===== config.mk =====
export PLATFORM = asap7
export DESIGN_NAME = round_sat
export DESIGN_NICKNAME = d
export VERILOG_FILES = /design/src/rtl/round_sat.sv
export SDC_FILE = /design/constraint.sdc
export NUM_CORES = 1
export LEC_CHECK = 0
export ABC_CLOCK_PERIOD_IN_PS = 270
export BUFFER_PORTS_ARGS = -buffer_cell BUFx2_ASAP7_75t_R
export CAP_MARGIN = 20
export CORE_MARGIN = 2
export CORE_UTILIZATION = 50
export CORNER = TC
export DETAILED_ROUTE_END_ITERATION = 10
export HOLD_SLACK_MARGIN = 2.0
export PLACE_DENSITY = 0.84
export SLEW_MARGIN = 20
export SYNTH_ARGS = -nofsm -noshare
export SYNTH_HDL_FRONTEND = slang
export SYNTH_SLANG_ARGS = --single-unit

===== constraint.sdc =====
# times in ps, capacitances in fF
create_clock -name clk -period 270 [get_ports clk]
set_clock_uncertainty 5 [all_clocks]
set_input_delay 54 -clock clk [delete_from_list [all_inputs] [get_ports clk]]
set_output_delay 54 -clock clk [all_outputs]
set_load 10 [all_outputs]

===== src/rtl/round_sat.sv =====
// round_sat: drops NBITS LSBs from a signed or unsigned fixed-point stream.
// It rounds (truncate, half-up or half-to-even), then saturates or wraps the
// narrowed DIN-NBITS result. The stage is a registered valid/ready stage with
// a skid buffer, and it keeps a sticky-saturating count of overflowing words.
//
// Ports:
//   clk         clock, rising edge
//   rst         asynchronous active-low reset
//   din_valid   input word valid
//   din_ready   stage can accept a word (depends only on skid occupancy)
//   din_data    input word, DIN bits
//   dout_valid  output word valid
//   dout_ready  downstream accepts the output word
//   dout_data   rounded, narrowed result, DIN-NBITS bits
//   ovf_clr     synchronous clear of ovf_cnt
//   ovf_cnt     count of accepted words that overflowed, saturating
module round_sat #(
  parameter int DIN    = 16,
  parameter int NBITS  = 4,
  parameter int SIGNED = 1,
  parameter int MODE   = 2,
  parameter int SAT    = 1,
  parameter int CNT_W  = 8
) (
  input  logic                  clk,
  input  logic                  rst,
  input  logic                  din_valid,
  output logic                  din_ready,
  input  logic [DIN-1:0]        din_data,
  output logic                  dout_valid,
  input  logic                  dout_ready,
  output logic [DIN-NBITS-1:0]  dout_data,
  input  logic                  ovf_clr,
  output logic [CNT_W-1:0]      ovf_cnt
);

  localparam int DOUT = DIN - NBITS;

  generate
    if (NBITS < 1 || NBITS >= DIN || MODE < 0 || MODE > 2) begin : g_param_check
      $error("round_sat: illegal parameters (need 1 <= NBITS < DIN and MODE in 0..2)");
    end
  endgenerate

  localparam logic [NBITS-1:0] HALF     = NBITS'(64'd1 << (NBITS - 1));
  localparam logic [DOUT-1:0]  ALL_ONES = '1;
  localparam logic [DOUT-1:0]  MAX      = (SIGNED != 0) ? (ALL_ONES >> 1) : ALL_ONES;
  localparam logic [CNT_W-1:0] CNT_MAX  = '1;

  logic [DOUT:0]      q;
  logic [DOUT:0]      r;
  logic [NBITS-1:0]   frac;
  logic               inc;
  logic               ovf;
  logic [DOUT-1:0]    result;

  logic               main_valid;
  logic [DOUT-1:0]    main_data;
  logic               skid_valid;
  logic [DOUT-1:0]    skid_data;
  logic               accept;
  logic               drain;

  // The quotient is kept one bit wider than the output so the rounding
  // increment can never be lost; the extra top bit is the sign extension
  // for signed data and zero for unsigned data.
  always_comb begin
    q    = {1'((SIGNED != 0) && din_data[DIN-1]), din_data[DIN-1:NBITS]};
    frac = din_data[NBITS-1:0];
    case (MODE)
      1:       inc = (frac >= HALF);
      2:       inc = (frac > HALF) || ((frac == HALF) && q[0]);
      default: inc = 1'b0;
    endcase
    r = q + {{DOUT{1'b0}}, inc};
    // Rounding only ever moves upward, so the sole overflow case is
    // exceeding the positive maximum: for signed data that is r landing
    // exactly on 2^(DOUT-1), for unsigned data a carry into the extra bit.
    if (SIGNED != 0) begin
      ovf = (r[DOUT:DOUT-1] == 2'b01);
    end else begin
      ovf = r[DOUT];
    end
    result = ((SAT != 0) && ovf) ? MAX : r[DOUT-1:0];
  end

  assign accept     = din_valid && din_ready;
  assign drain      = main_valid && dout_ready;
  assign din_ready  = !skid_valid;
  assign dout_valid = main_valid;
  assign dout_data  = main_data;

  // Main/skid buffer. The skid register only fills while main is stalled,
  // and since din_ready is low whenever skid is occupied, a refill from skid
  // and a new accept can never compete for main in the same cycle.
  always_ff @(posedge clk or negedge rst) begin
    if (!rst) begin
      main_valid <= 1'b0;
      main_data  <= '0;
      skid_valid <= 1'b0;
      skid_data  <= '0;
    end else begin
      if (drain) begin
        if (skid_valid) begin
          main_data  <= skid_data;
          skid_valid <= 1'b0;
        end else if (accept) begin
          main_data <= result;
        end else begin
          main_valid <= 1'b0;
        end
      end else if (accept) begin
        if (!main_valid) begin
          main_data  <= result;
          main_valid <= 1'b1;
        end else begin
          skid_data  <= result;
          skid_valid <= 1'b1;
        end
      end
    end
  end

  // Overflow counter: an overflowing accept wins over a simultaneous clear
  // (the count restarts at 1) so no event is ever lost.
  always_ff @(posedge clk or negedge rst) begin
    if (!rst) begin
      ovf_cnt <= '0;
    end else if (accept && ovf) begin
      if (ovf_clr) begin
        ovf_cnt <= CNT_W'(1);
      end else if (ovf_cnt != CNT_MAX) begin
        ovf_cnt <= ovf_cnt + CNT_W'(1);
      end
    end else if (ovf_clr) begin
      ovf_cnt <= '0;
    end
  end

endmodule


# Word level (Yosys, flattened, before mapping)
# Index checks and enable logic that the tools add are counted.
classes:
  bitwise_logic: 1
  muxes: 17
  add_sub_neg: 2
  magnitude_cmp: 1
  reduce_logical: 16
  n_eq_ne: 6
op_table:
  columns: ["op", "n"]
  rows:
  - ["two-way mux 12 bit", 6]
  - ["two-way mux 8 bit", 4]
  - ["adder 12 x 2 -> 13 bit", 1]
  - ["nonzero test 2 bit", 5]
  - ["AND reduction 3 bit", 3]
  - ["adder 8 x 1 -> 8 bit (second input constant)", 1]
  - ["inequality test 8 bit (second input constant)", 1]
  - ["two-way mux 1 bit", 7]
  - ["equality test 4 bit (second input constant)", 1]
  - ["greater-than comparator 4 bit (second input constant)", 1]
  - ["logical AND 1 bit", 4]
  - ["inequality test 2 bit (second input constant)", 2]
  - ["AND reduction 2 bit", 2]
  - ["equality test 2 x 1 -> 1 bit (second input constant)", 1]
  - ["inequality test 2 x 1 -> 1 bit (second input constant)", 1]
  - ["zero test 1 bit", 1]
  - ["logical OR 1 bit", 1]
  - ["NOT 1 bit", 1]
word_totals:
  output_inout_bits: 22
  in_bits: 21
  elab_cells: 48
  reg_bits: 34

# Depth between registers and ports, before layout
# Gate-level depths: netlist of run 1.
logic_depth:
  ltp_word: 9
  ltp_mapped: 7
  depth_no_buf: 5

# Least setup slack after synthesis of run 1
# Ideal clock, no wire load.
synth_timing:
  kind: "register to register"
  startpoint: "register skid_valid"
  endpoint: "register main_data[4] (netlist: dout_data[4])"
  t_arrival_ps: 278.3
  setup_slack_ps: -41.8
  required_ps: 236.5
  synth_period_minus_slack_ps: 311.8
  path_stages_with_launch: 6
  path_cell_list: "DFFASRHQNx1 -> NAND2x1 -> AOI21x1 -> AND2x2 -> AND3x1 -> AOI221x1"
synth_via:
  elab_chain_cells: 4
  elab_cells_between_ends: 7
synth_lines:
  columns: ["element", "line", "source"]
  rows:
  - ["from (decl)", "59", "logic skid_valid;"]
  - ["from (signal assigned)", "100", "skid_valid <= 1'b0;"]
  - ["from (signal assigned)", "106", "skid_valid <= 1'b0;"]
  - ["from (signal assigned)", "118", "skid_valid <= 1'b1;"]
  - ["zero test 1 bit", "89", "assign din_ready = !skid_valid;"]
  - ["logical AND 1 bit", "87", "assign accept = din_valid && din_ready;"]
  - ["nonzero test 2 bit (no source line)", null, null]
  - ["AND reduction 3 bit (no source line)", null, null]
  - ["to (signal assigned)", "105", "main_data <= skid_data;"]
  - ["to (signal assigned)", "108", "main_data <= result;"]
  - ["to (signal assigned)", "114", "main_data <= result;"]
  - ["to (decl)", "58", "logic [DOUT-1:0] main_data;"]
# Several ways; a longest one is shown, not always the timed one.
# A chain may end at the register's enable or synchronous reset.

# Worst setup path in the final report of run 1
layout_timing:
  startpoint: "register ovf_cnt[6]"
  endpoint: "output port ovf_cnt[6]"
layout_rtl:
  columns: ["element", "line", "source"]
  rows:
  - ["from (decl)", "34", "output logic [CNT_W-1:0] ovf_cnt"]
  - ["from (signal assigned)", "133", "ovf_cnt <= ovf_cnt + CNT_W'(1);"]
# No word-level cell between the ends.

==> metrics.yaml, run 1 <==
worst_setup_path:
  r2r_end: "ovf_cnt[0]$_DFFE_PN0P_"
  crit_type: "flip-flop to output pin"
  reg2reg_depth: 5
  worstSetupEndpointType: "output pin"
  critPathMaxFanout: 3
  cpMaxStageDelayCell: "DFFASRHQNx1"
  critPathLaunchType: "flip-flop"
  slowest_delay_ps: 68
  path_cells: "BUFx3, INVx1, BUFx2"
  r2r-start: "skid_valid$_DFFE_PN0P_"
  critical_path_required_ps: 211
  cp.arrival_ps: 201
  r2r_slack_ps: 18
clocking:
  clk_pin_slew_ps: 33
  clockRootBuffer: "BUFx2"
  cts_sinks: 34
  cts_buffers: 5
  htree_levels: 2
  clockBufferDepth: 2
  postCtsSetupRepairBufs: 0
  cts_tree: "done"
  clk_latency_ps: 52
flow_run:
  maxCapViolations: 0
status:
  status: "finished clean"
cells_and_area:
  num_antenna_cells: 0
  seq_area_um2: 12.9
  final_cell_mix: "BUFx2, DFFASRHQNx1, TIEHIx1"
  area_growth_pct: 26.9
  final_area_um2: 37.7
  drive_above_1_share_pct: 34.7
  fin_nets: 323
  utilization_pct: 68.0
  final_common_cell: "BUFx2"
  multi_input_area_um2: 15.0
  fillers: 310
synthesis:
  synth_cells: 206
  ys_warn_count: 1
  ys_ff_latch: 34
  synthArstFlopShare_pct: 100
  syn_avg_cell_area_um2: 0.144
  synth.distinct_cells: 35
  synth_ff_type: "DFFASRHQNx1"
  synth.yosys.seq_area_share_pct: 43.3
  syn_area_um2: 29.7
sta:
  rsz0062_at_grt: "no"
  hold_viol: 0
  fin_crit_ps: 260
  fmaxAchievable_mhz: 3850
  tightest_slew_ps: 166
  setup_viol: 0
  maxSlewHeadroom_pct: 48.2
  period_share_pct: 96.3
  maxSlewViolCount: 0
floorplan:
  core_um2: 55.5
  rows: 27
  die_x_um: 11.7
  die-area_um2: 137
  die_height_um: 11.7
  ios: 43
  start_util_pct: 53.6
grt:
  m3_usage_pct: 10.9
  overflow: 0
  grt_max_degree: 35
  top_usage_layer: "M3"
  use_m2_pct: 10.9
  grt_pass1_vias: 2112
  track_usage_pct: 5.42
  grt_first_pass_wirelength_um: 976
  m4_usage_pct: 1.84
power:
  pwr_density_cell_mw_per_mm2: 18900
  p_leak_nw: 26.5
  ir_worst_vdd_v: 0.00451
worst_hold_path:
  hold_class: "primary input to flip-flop"
  min_to: "ovf_cnt[2]$_DFFE_PN0P_"
  hold_path_startpoint: "ovf_clr"
  min_path_cells: 2
drt:
  avgRoutedWirePerCell_um: 1.70
  drc: 0
  ant_nets: 0
  routed_wirelength_um: 608
  first_pass_iters: 3
  vias: 2252
  viasPerCell: 6.31
  drtIter0Drc: 76
place:
  numPortBuffers: 42
  gp_congestion: 0.549
  dpl_cell_area_um2: 37.1
  hpwl_um: 488
[area by class of cell]
class,instances,share of cell area (%)
multi-input cells,134,39.7
flip-flops and latches,34,34.2
repair buffers,63,13.0
well taps,54,4.17
tie cells,34,3.94
inverters,30,3.48
clock buffers,7,1.35
clock inverters,1,0.193
[worst max-delay path, delay by kind of cell, from the launching register on]
kind | cells | cell delay [ps]
buffers and inverters | 3 | 81
DFF | 1 | 68
[how the worst max path moves through the flow]
stage                                     end  depth (start not counted)                    from
global placement    dout_data[10]$_DFFE_PN0P_                          7             din_data[7]
global route                       ovf_cnt[1]                          3  ovf_cnt[1]$_DFFE_PN0P_
detailed placement  dout_data[10]$_DFFE_PN0P_                          7             din_data[5]
CTS                                dout_valid                          2  dout_valid$_DFFE_PN0P_
floorplan            dout_data[4]$_DFFE_PN0P_                          5  skid_valid$_DFFE_PN0P_
finish                             ovf_cnt[6]                          3  ovf_cnt[6]$_DFFE_PN0P_
[what timing repair did]
action | 4_1_cts | 5_1_grt
hold buffers | 0 | 0
setup endpoints to repair | 0 | 1
resized for setup | 0 | 1
[kinds of logic (layout without fill, tap and decap cells)]
kind of cell,Yosys count,after routing,share of synthesized area [%]
buffers and inverters,37,101,6.81
DFF,34,34,43.3
xor gates and xnor gates,8,8,4.41
and+or+nand+nor,77,77,26.2
AOI/OAI and AO/OA,49,49,19.1
other,1,34,0.147
[routing by layer]
| layer | routed length [µm] | up-vias | share of wire, % |
|---|---|---|---|
| M1 | - | 864 | - |
| M2 | 203 | 1209 | 33 |
| M3 | 291 | 150 | 48 |
| M4 | 72 | 29 | 12 |
| M5 | 41 | 0 | 6.7 |
| M6 | 0 | 0 | 0 |
| M7 | 0 | - | 0 |
[per-stage QoR]
stage	total power (W)	hold slack, ps	TNS (ps)	instances	setup slack, ps
floorplan	0.000563	27.8	-220	239	-26.7
global placement	0.000636	50.2	0	349	4.42
detailed placement	0.000642	51.0	-0.889	349	-0.889
CTS	0.000716	8.72	0	357	6.82
global route	0.000736	7.03	0	357	3.15
finish	0.000714	9.74	0	357	10.1
[synth_stat cells (3+ instances only)]
cell / n / area [µm²]
DFFASRHQNx1: 34 / 12.9
INVx1: 30 / 1.31
AND3x1: 22 / 1.92
AOI21x1: 16 / 1.87
AO21x1: 12 / 1.05
NAND2x1: 9 / 0.787
NOR2x1: 9 / 0.787
OR3x1: 8 / 0.700
AND2x2: 7 / 0.612
OAI22x1: 6 / 0.875
BUFx2: 5 / 0.365
AND4x2: 4 / 0.467
OA211x2: 4 / 0.467
OAI21x1: 4 / 0.467
OR4x1: 4 / 0.408
XNOR2x2: 4 / 0.642
AO22x1: 3 / 0.394
[power by group]
part	total (W)	switching (W)	internal (W)
Sequential	0.000264	0.0000454	0.000219
Combinational	0.000372	0.000240	0.000132
Clock	0.0000784	0.0000507	0.0000276
Total	0.000714	0.000336	0.000378
[flip-flops by register name, indices dropped and copies added (netlist names)]
name and cells:
dout_valid 1, skid_valid 1, ovf_cnt 8, skid_data 12, dout_data 12
No activity file was read; power rests on OpenSTA's default activity.
==> inputs of run 2 (changes only) <==
==> constraint.sdc (replaced) <==
# times in ps, capacitances in fF
create_clock -name clk -period 270 [get_ports clk]
set_clock_uncertainty 5 [all_clocks]
set_input_delay 54 -clock clk [delete_from_list [all_inputs] [get_ports clk]]
set_output_delay 54 -clock clk [all_outputs]
set_load 0.5 [all_outputs]
==> run 2 against run 1 <==
Design area down 0.39%. Flip-flop and latch count unchanged. Register-to-register slack worse by 9 ps. Count of clock-buffer cells in the layout up 1. Cell count down 0.56%. Core utilization down 0.26 points. Via count down 1.8%. Critical path type is now flip-flop to flip-flop. Largest cell class unchanged. Wire length down 2.6%. Clock power up 27%. Maximum frequency down 0.64%. Die area unchanged.
==> metrics.yaml, run 2 (synthesis results as in run 1) <==
cells_and_area:
  fin_nets: 321  # was 323
  final_cell_mix: "BUFx2, DFFASRHQNx1, TIEHIx1"  # unchanged
  final_common_cell: "BUFx2"  # unchanged
  fillers: 293  # was 310
  final_area_um2: 37.6  # was 37.7 µm²
  final_cells: 355  # was 357
  num_antenna_cells: 0  # unchanged
  area_growth_pct: 26.4  # was 26.9%
  drive_above_1_share_pct: 33.9  # was 34.7%
clocking:
  clockBufferDepth: 2  # unchanged
  cts_buffers: 5  # unchanged
  cts.hold.buffers_added: 0  # unchanged
  clk_latency_ps: 51  # was 52 ps
  cts_sinks: 34  # unchanged
  clockRootBuffer: "BUFx2"  # unchanged
  cts_tree: "done"  # unchanged
  postCtsSetupRepairBufs: 0  # unchanged
  clk_pin_slew_ps: 31  # was 33 ps
  htree_levels: 2  # unchanged
  cts_resized: 0  # unchanged
flow_run:
  maxCapViolations: 0  # unchanged
floorplan:
  die_height_um: 11.7  # unchanged
  die-area_um2: 137  # unchanged
  ios: 43  # unchanged
  start_util_pct: 53.6  # unchanged
  die_x_um: 11.7  # unchanged
  core_um2: 55.5  # unchanged
  rows: 27  # unchanged
drt:
  ant_nets: 0  # unchanged
  vias: 2211  # was 2252
  drtIter0Drc: 83  # was 76
  drc: 0  # unchanged
  routed_wirelength_um: 592  # was 608 µm
  avgRoutedWirePerCell_um: 1.67  # was 1.70 µm
  viasPerCell: 6.23  # was 6.31
  first_pass_iters: 4  # was 3
worst_setup_path:
  path_cells: "AND2x2, OA211x2, AND3x2, OR3x1, NAND2x1"  # was BUFx3, INVx1, BUFx2
  crit_start: "skid_valid$_DFFE_PN0P_"  # was ovf_cnt[6]$_DFFE_PN0P_
  r2r_end: "ovf_cnt[0]$_DFFE_PN0P_"  # unchanged
  r2r_slack_ps: 8  # was 18 ps
  slowest_delay_ps: 85  # was 68 ps
  reg2reg_depth: 5  # unchanged
  critPathLaunchType: "flip-flop"  # unchanged
  crit_type: "flip-flop to flip-flop"  # was flip-flop to output pin
  r2r-start: "skid_valid$_DFFE_PN0P_"  # unchanged
  critical_path_required_ps: 299  # was 211 ps
  endpoint: "ovf_cnt[0]$_DFFE_PN0P_"  # was ovf_cnt[6]
  cp.arrival_ps: 291  # was 201 ps
  cpMaxStageDelayCell: "DFFASRHQNx1"  # unchanged
  worstSetupEndpointType: "flip-flop"  # was output pin
  critPathMaxFanout: 7  # was 3
grt:
  use_m2_pct: 11.6  # was 10.9%
  top_usage_layer: "M2"  # was M3
  m3_usage_pct: 10.4  # was 10.9%
  grt_first_pass_wirelength_um: 973  # was 976 µm
  grt_max_degree: 35  # unchanged
  track_usage_pct: 5.36  # was 5.42%
  m4_usage_pct: 1.61  # was 1.84%
  overflow: 0  # unchanged
  grt_pass1_vias: 2015  # was 2112
sta:
  fin_crit_ps: 262  # was 260 ps
  fin_setup_tns_ps: 0  # unchanged
  maxSlewHeadroom_pct: 53.2  # was 48.2%
  setup_viol: 0  # unchanged
  period_share_pct: 96.9  # was 96.3%
  rsz0062_at_grt: "no"  # unchanged
  maxSlewViolCount: 0  # unchanged
  fmaxAchievable_mhz: 3820  # was 3850 MHz
  tightest_slew_ps: 150  # was 166 ps
  hold_slack_ps: 8.36  # was 9.74 ps
  hold_viol: 0  # unchanged
status:
  status: "finished clean"  # unchanged
worst_hold_path:
  hold_class: "primary input to flip-flop"  # unchanged
power:
  ir_worst_vdd_v: 0.00398  # was 0.00451 V
  pwr_density_cell_mw_per_mm2: 16200  # was 18900 mW/mm²
  p_leak_nw: 26.5  # about the same
place:
  dpl_cell_area_um2: 36.8  # was 37.1 µm²
  gp_congestion: 0.550  # was 0.549
  hpwl_um: 474  # was 488 µm
  dp_cells: 347  # was 349
  numPortBuffers: 42  # unchanged
run 2: changes by cell type in the layout (fill, tap and decap cells not counted):
cell	previous run	this run
BUFx3	22	19
AND2x2	6	7
AND2x4	2	1
BUFx10	0	1
BUFx8	0	1
INVx3	1	0
NAND3x1	0	1
NAND3x2	1	0
run 2: worst min-delay path by stage:
stage                                    startpoint                   endpoint  slack (ps)  cells after the start
after floorplan                                 rst   dout_data[0]$_DFFE_PN0P_          28                      0
after global placement    skid_data[11]$_DFFE_PN0P_  skid_data[11]$_DFFE_PN0P_          50                      1
after detailed placement  skid_data[11]$_DFFE_PN0P_  skid_data[11]$_DFFE_PN0P_          51                      1
after CTS                                   ovf_clr     ovf_cnt[2]$_DFFE_PN0P_           8                      2
after global routing                        ovf_clr     ovf_cnt[2]$_DFFE_PN0P_           7                      2
final                                       ovf_clr     ovf_cnt[2]$_DFFE_PN0P_           8                      2
run 2: layer usage:
metal | share of wire [%] | wire length [µm]
M2 | 37 | 217
M3 | 48 | 285
M6 | 0 | 0
M4 | 9.6 | 57
M7 | 0 | 0
M5 | 5.4 | 32
run 2: worst max-delay path: cells and delay by family, from the launching register on:
family	cells	cell delay (ps)
simple gates	4	110
flops	1	85
compound gates	1	43
run 2: metrics by stage:
stage	util, %	power [W]	setup WS, ps
floorplan	-	0.000442	4.65
global placement	66.2	0.000512	-2.61
detailed placement	66.2	0.000517	-7.34
CTS	67.7	0.000613	10.5
global route	67.7	0.000634	4.99
finish	67.7	0.000610	8.43
run 2: power by group:
group	switching [W]	total, W	internal (W)	leakage [nW]
Clock	0.0000492	0.0000994	0.0000502	0.955
Sequential	0.0000467	0.000265	0.000219	5.86
Combinational	0.000122	0.000246	0.000124	19.7
run 2: final cells by class:
cell class / instances / area, µm² / area share [%]
clock buffer: 8 / 0.816 / 2.17
inverter: 30 / 1.31 / 3.49
multi-input combinational: 134 / 14.8 / 39.3
sequential: 34 / 12.9 / 34.3
tap: 54 / 1.57 / 4.19
tie: 34 / 1.49 / 3.96
timing repair buffer: 61 / 4.72 / 12.6
==> inputs of run 3 (changes only) <==
--- a/config.mk
+++ b/config.mk
@@ -13,7 +13,7 @@
 export CORNER = TC
 export DETAILED_ROUTE_END_ITERATION = 10
 export HOLD_SLACK_MARGIN = 2.0
-export PLACE_DENSITY = 0.84
+export PLACE_DENSITY = 0.77
 export SLEW_MARGIN = 20
 export SYNTH_ARGS = -nofsm -noshare
 export SYNTH_HDL_FRONTEND = slang
==> run 3 against run 2 <==
Register-to-register slack barely moved. Non-clock buffer count rose by 2. Wire length rose by 1.9%. Core utilization rose by 0.24 points. Maximum frequency rose by 0.36%. Count of clock-buffer cells in the layout fell by 1. Flip-flop and latch count did not move. Global-route usage rose by 0.11 points. Die area did not move. Total power rose by 0.33%. Worst hold slack got worse by 0.21 ps. Largest cell class unchanged.
==> metrics.yaml, run 3 (synthesis results as in run 1) <==
status:
  status: "finished clean"  # unchanged
sta:
  rsz0062_at_grt: "no"  # unchanged
  hold_slack_ps: 8.15  # was 8.36 ps
  fin_setup_tns_ps: 0  # unchanged
  fmaxAchievable_mhz: 3840  # was 3820 MHz
  tightest_slew_ps: 152  # was 150 ps
  period_share_pct: 96.5  # was 96.9%
  fin_crit_ps: 261  # was 262 ps
  maxSlewHeadroom_pct: 52.6  # was 53.2%
  setup_viol: 0  # unchanged
  hold_viol: 0  # unchanged
  maxSlewViolCount: 0  # unchanged
power:
  ir_worst_vdd_v: 0.00430  # was 0.00398 V
  pwr_density_cell_mw_per_mm2: 16200  # about the same
  p_leak_nw: 26.8  # was 26.5 nW
cells_and_area:
  final_cell_mix: "BUFx2, DFFASRHQNx1, TIEHIx1"  # unchanged
  final_area_um2: 37.7  # was 37.6 µm²
  fin_nets: 323  # was 321
  num_antenna_cells: 0  # unchanged
  final_common_cell: "BUFx2"  # unchanged
  drive_above_1_share_pct: 34.1  # was 33.9%
  area_growth_pct: 26.8  # was 26.4%
  fillers: 330  # was 293
drt:
  wl_m2_um: 217  # unchanged
  routed_wirelength_um: 603  # was 592 µm
  drtIter0Drc: 88  # was 83
  avgRoutedWirePerCell_um: 1.69  # was 1.67 µm
  viasPerCell: 6.16  # was 6.23
  drc: 0  # unchanged
  wl_m3_um: 291  # was 285 µm
  wl_m4_um: 58  # was 57 µm
  vias: 2194  # was 2211
  first_pass_iters: 3  # was 4
  ant_nets: 0  # unchanged
worst_setup_path:
  cp_top_family: "simple AND/OR/NAND/NOR gates"  # unchanged
  cp.arrival_ps: 291  # about the same
  slowest_delay_ps: 78  # was 85 ps
  cpMaxStageDelayCell: "DFFASRHQNx1"  # unchanged
  worstSetupEndpointType: "flip-flop"  # unchanged
  critical_path_buf_inv_count: 1  # was 0
  r2r_end: "ovf_cnt[1]$_DFFE_PN0P_"  # was ovf_cnt[0]$_DFFE_PN0P_
  crit_type: "flip-flop to flip-flop"  # unchanged
  critPathMaxFanout: 5  # was 7
  r2r-start: "skid_valid$_DFFE_PN0P_"  # unchanged
  critical_path_required_ps: 300  # was 299 ps
  cp_common_cell: "AND3x2"
  reg2reg_depth: 6  # was 5
  path_cells: "AND2x2, OA211x2, AND3x2, BUFx3, NAND2x1, AND3x2"  # was AND2x2, OA211x2, AND3x2, OR3x1, NAND2x1
  r2r_slack_ps: 9  # was 8 ps
  critPathLaunchType: "flip-flop"  # unchanged
worst_hold_path:
  hold_class: "primary input to flip-flop"  # unchanged
  hold_path_startpoint: "ovf_clr"  # unchanged
  min_path_cells: 2  # unchanged
  min_to: "ovf_cnt[2]$_DFFE_PN0P_"  # unchanged
floorplan:
  core_um2: 55.5  # unchanged
  die-area_um2: 137  # unchanged
  start_util_pct: 53.6  # unchanged
  ios: 43  # unchanged
  die_height_um: 11.7  # unchanged
  rows: 27  # unchanged
  die_x_um: 11.7  # unchanged
flow_run:
  maxCapViolations: 0  # unchanged
clocking:
  clockRootBuffer: "BUFx2"  # unchanged
  clockBufferDepth: 2  # unchanged
  cts_tree: "done"  # unchanged
  cts_resized: 0  # unchanged
  cts_buffers: 5  # unchanged
  cts.hold.buffers_added: 0  # unchanged
  cts_sinks: 34  # unchanged
  clk_latency_ps: 51  # about the same
  postCtsSetupRepairBufs: 0  # unchanged
  htree_levels: 2  # unchanged
  clk_pin_slew_ps: 32  # was 31 ps
grt:
  overflow: 0  # unchanged
  track_usage_pct: 5.47  # was 5.36%
  grt_pass1_vias: 2038  # was 2015
  grt_first_pass_wirelength_um: 971  # was 973 µm
  grt_max_degree: 35  # unchanged
place:
  numPortBuffers: 42  # unchanged
  gp_congestion: 0.561  # was 0.550
  hpwl_um: 488  # was 474 µm
  dpl_cell_area_um2: 36.9  # was 36.8 µm²
[run 3: changes by cell type in the layout (fill, tap and decap cells not counted), sizes merged]
cell  before  now
BUF       69   70
[run 3: layout make-up]
cell class | instances | area, µm² | area share (%)
inverter | 30 | 1.31 | 3.48
sequential | 34 | 12.9 | 34.2
multi-input combinational | 134 | 14.8 | 39.2
timing repair buffer | 63 | 4.90 | 13.0
tap | 54 | 1.57 | 4.17
clock buffer | 7 | 0.773 | 2.05
tie | 34 | 1.49 | 3.94
[run 3: how the worst max path moves through the flow]
stage	startpoint	end	slack, ps	cells past startpoint
floorplan	din_data[7]	ovf_cnt[3]$_DFFE_PN0P_	5	6
global placement	din_data[7]	dout_data[10]$_DFFE_PN0P_	4	7
global route	skid_valid$_DFFE_PN0P_	ovf_cnt[1]$_DFFE_PN0P_	5	6
finish	skid_valid$_DFFE_PN0P_	ovf_cnt[1]$_DFFE_PN0P_	9	6
detailed placement	din_data[7]	dout_data[10]$_DFFE_PN0P_	0.3	7
CTS	skid_valid$_DFFE_PN0P_	ovf_cnt[1]$_DFFE_PN0P_	10	6
[run 3: per-stage QoR]
stage	worst slack (ps)	total power, W	std cells	util (%)
finish	9.37	0.000612	356	68.0
global route	4.63	0.000636	356	68.0
floorplan	4.65	0.000442	239	-
CTS	10.2	0.000616	356	68.0
detailed placement	0.273	0.000521	349	66.6
global placement	3.73	0.000516	349	66.6
[run 3: report_power, final]
part	leakage (nW)	total, W	internal [W]	switching [W]
registers	5.86	0.000263	0.000219	0.0000445
logic	20.0	0.000250	0.000126	0.000124
clock network	0.955	0.0000992	0.0000498	0.0000494
[run 3: layer usage]
metal,vias up,track usage (%),part of all wire [%]
M7,-,0,0
M6,0,0,0
M5,0,2.58,6.0
M4,34,1.96,9.6
M3,127,10.9,48
M2,1171,11.2,36
M1,862,-,-
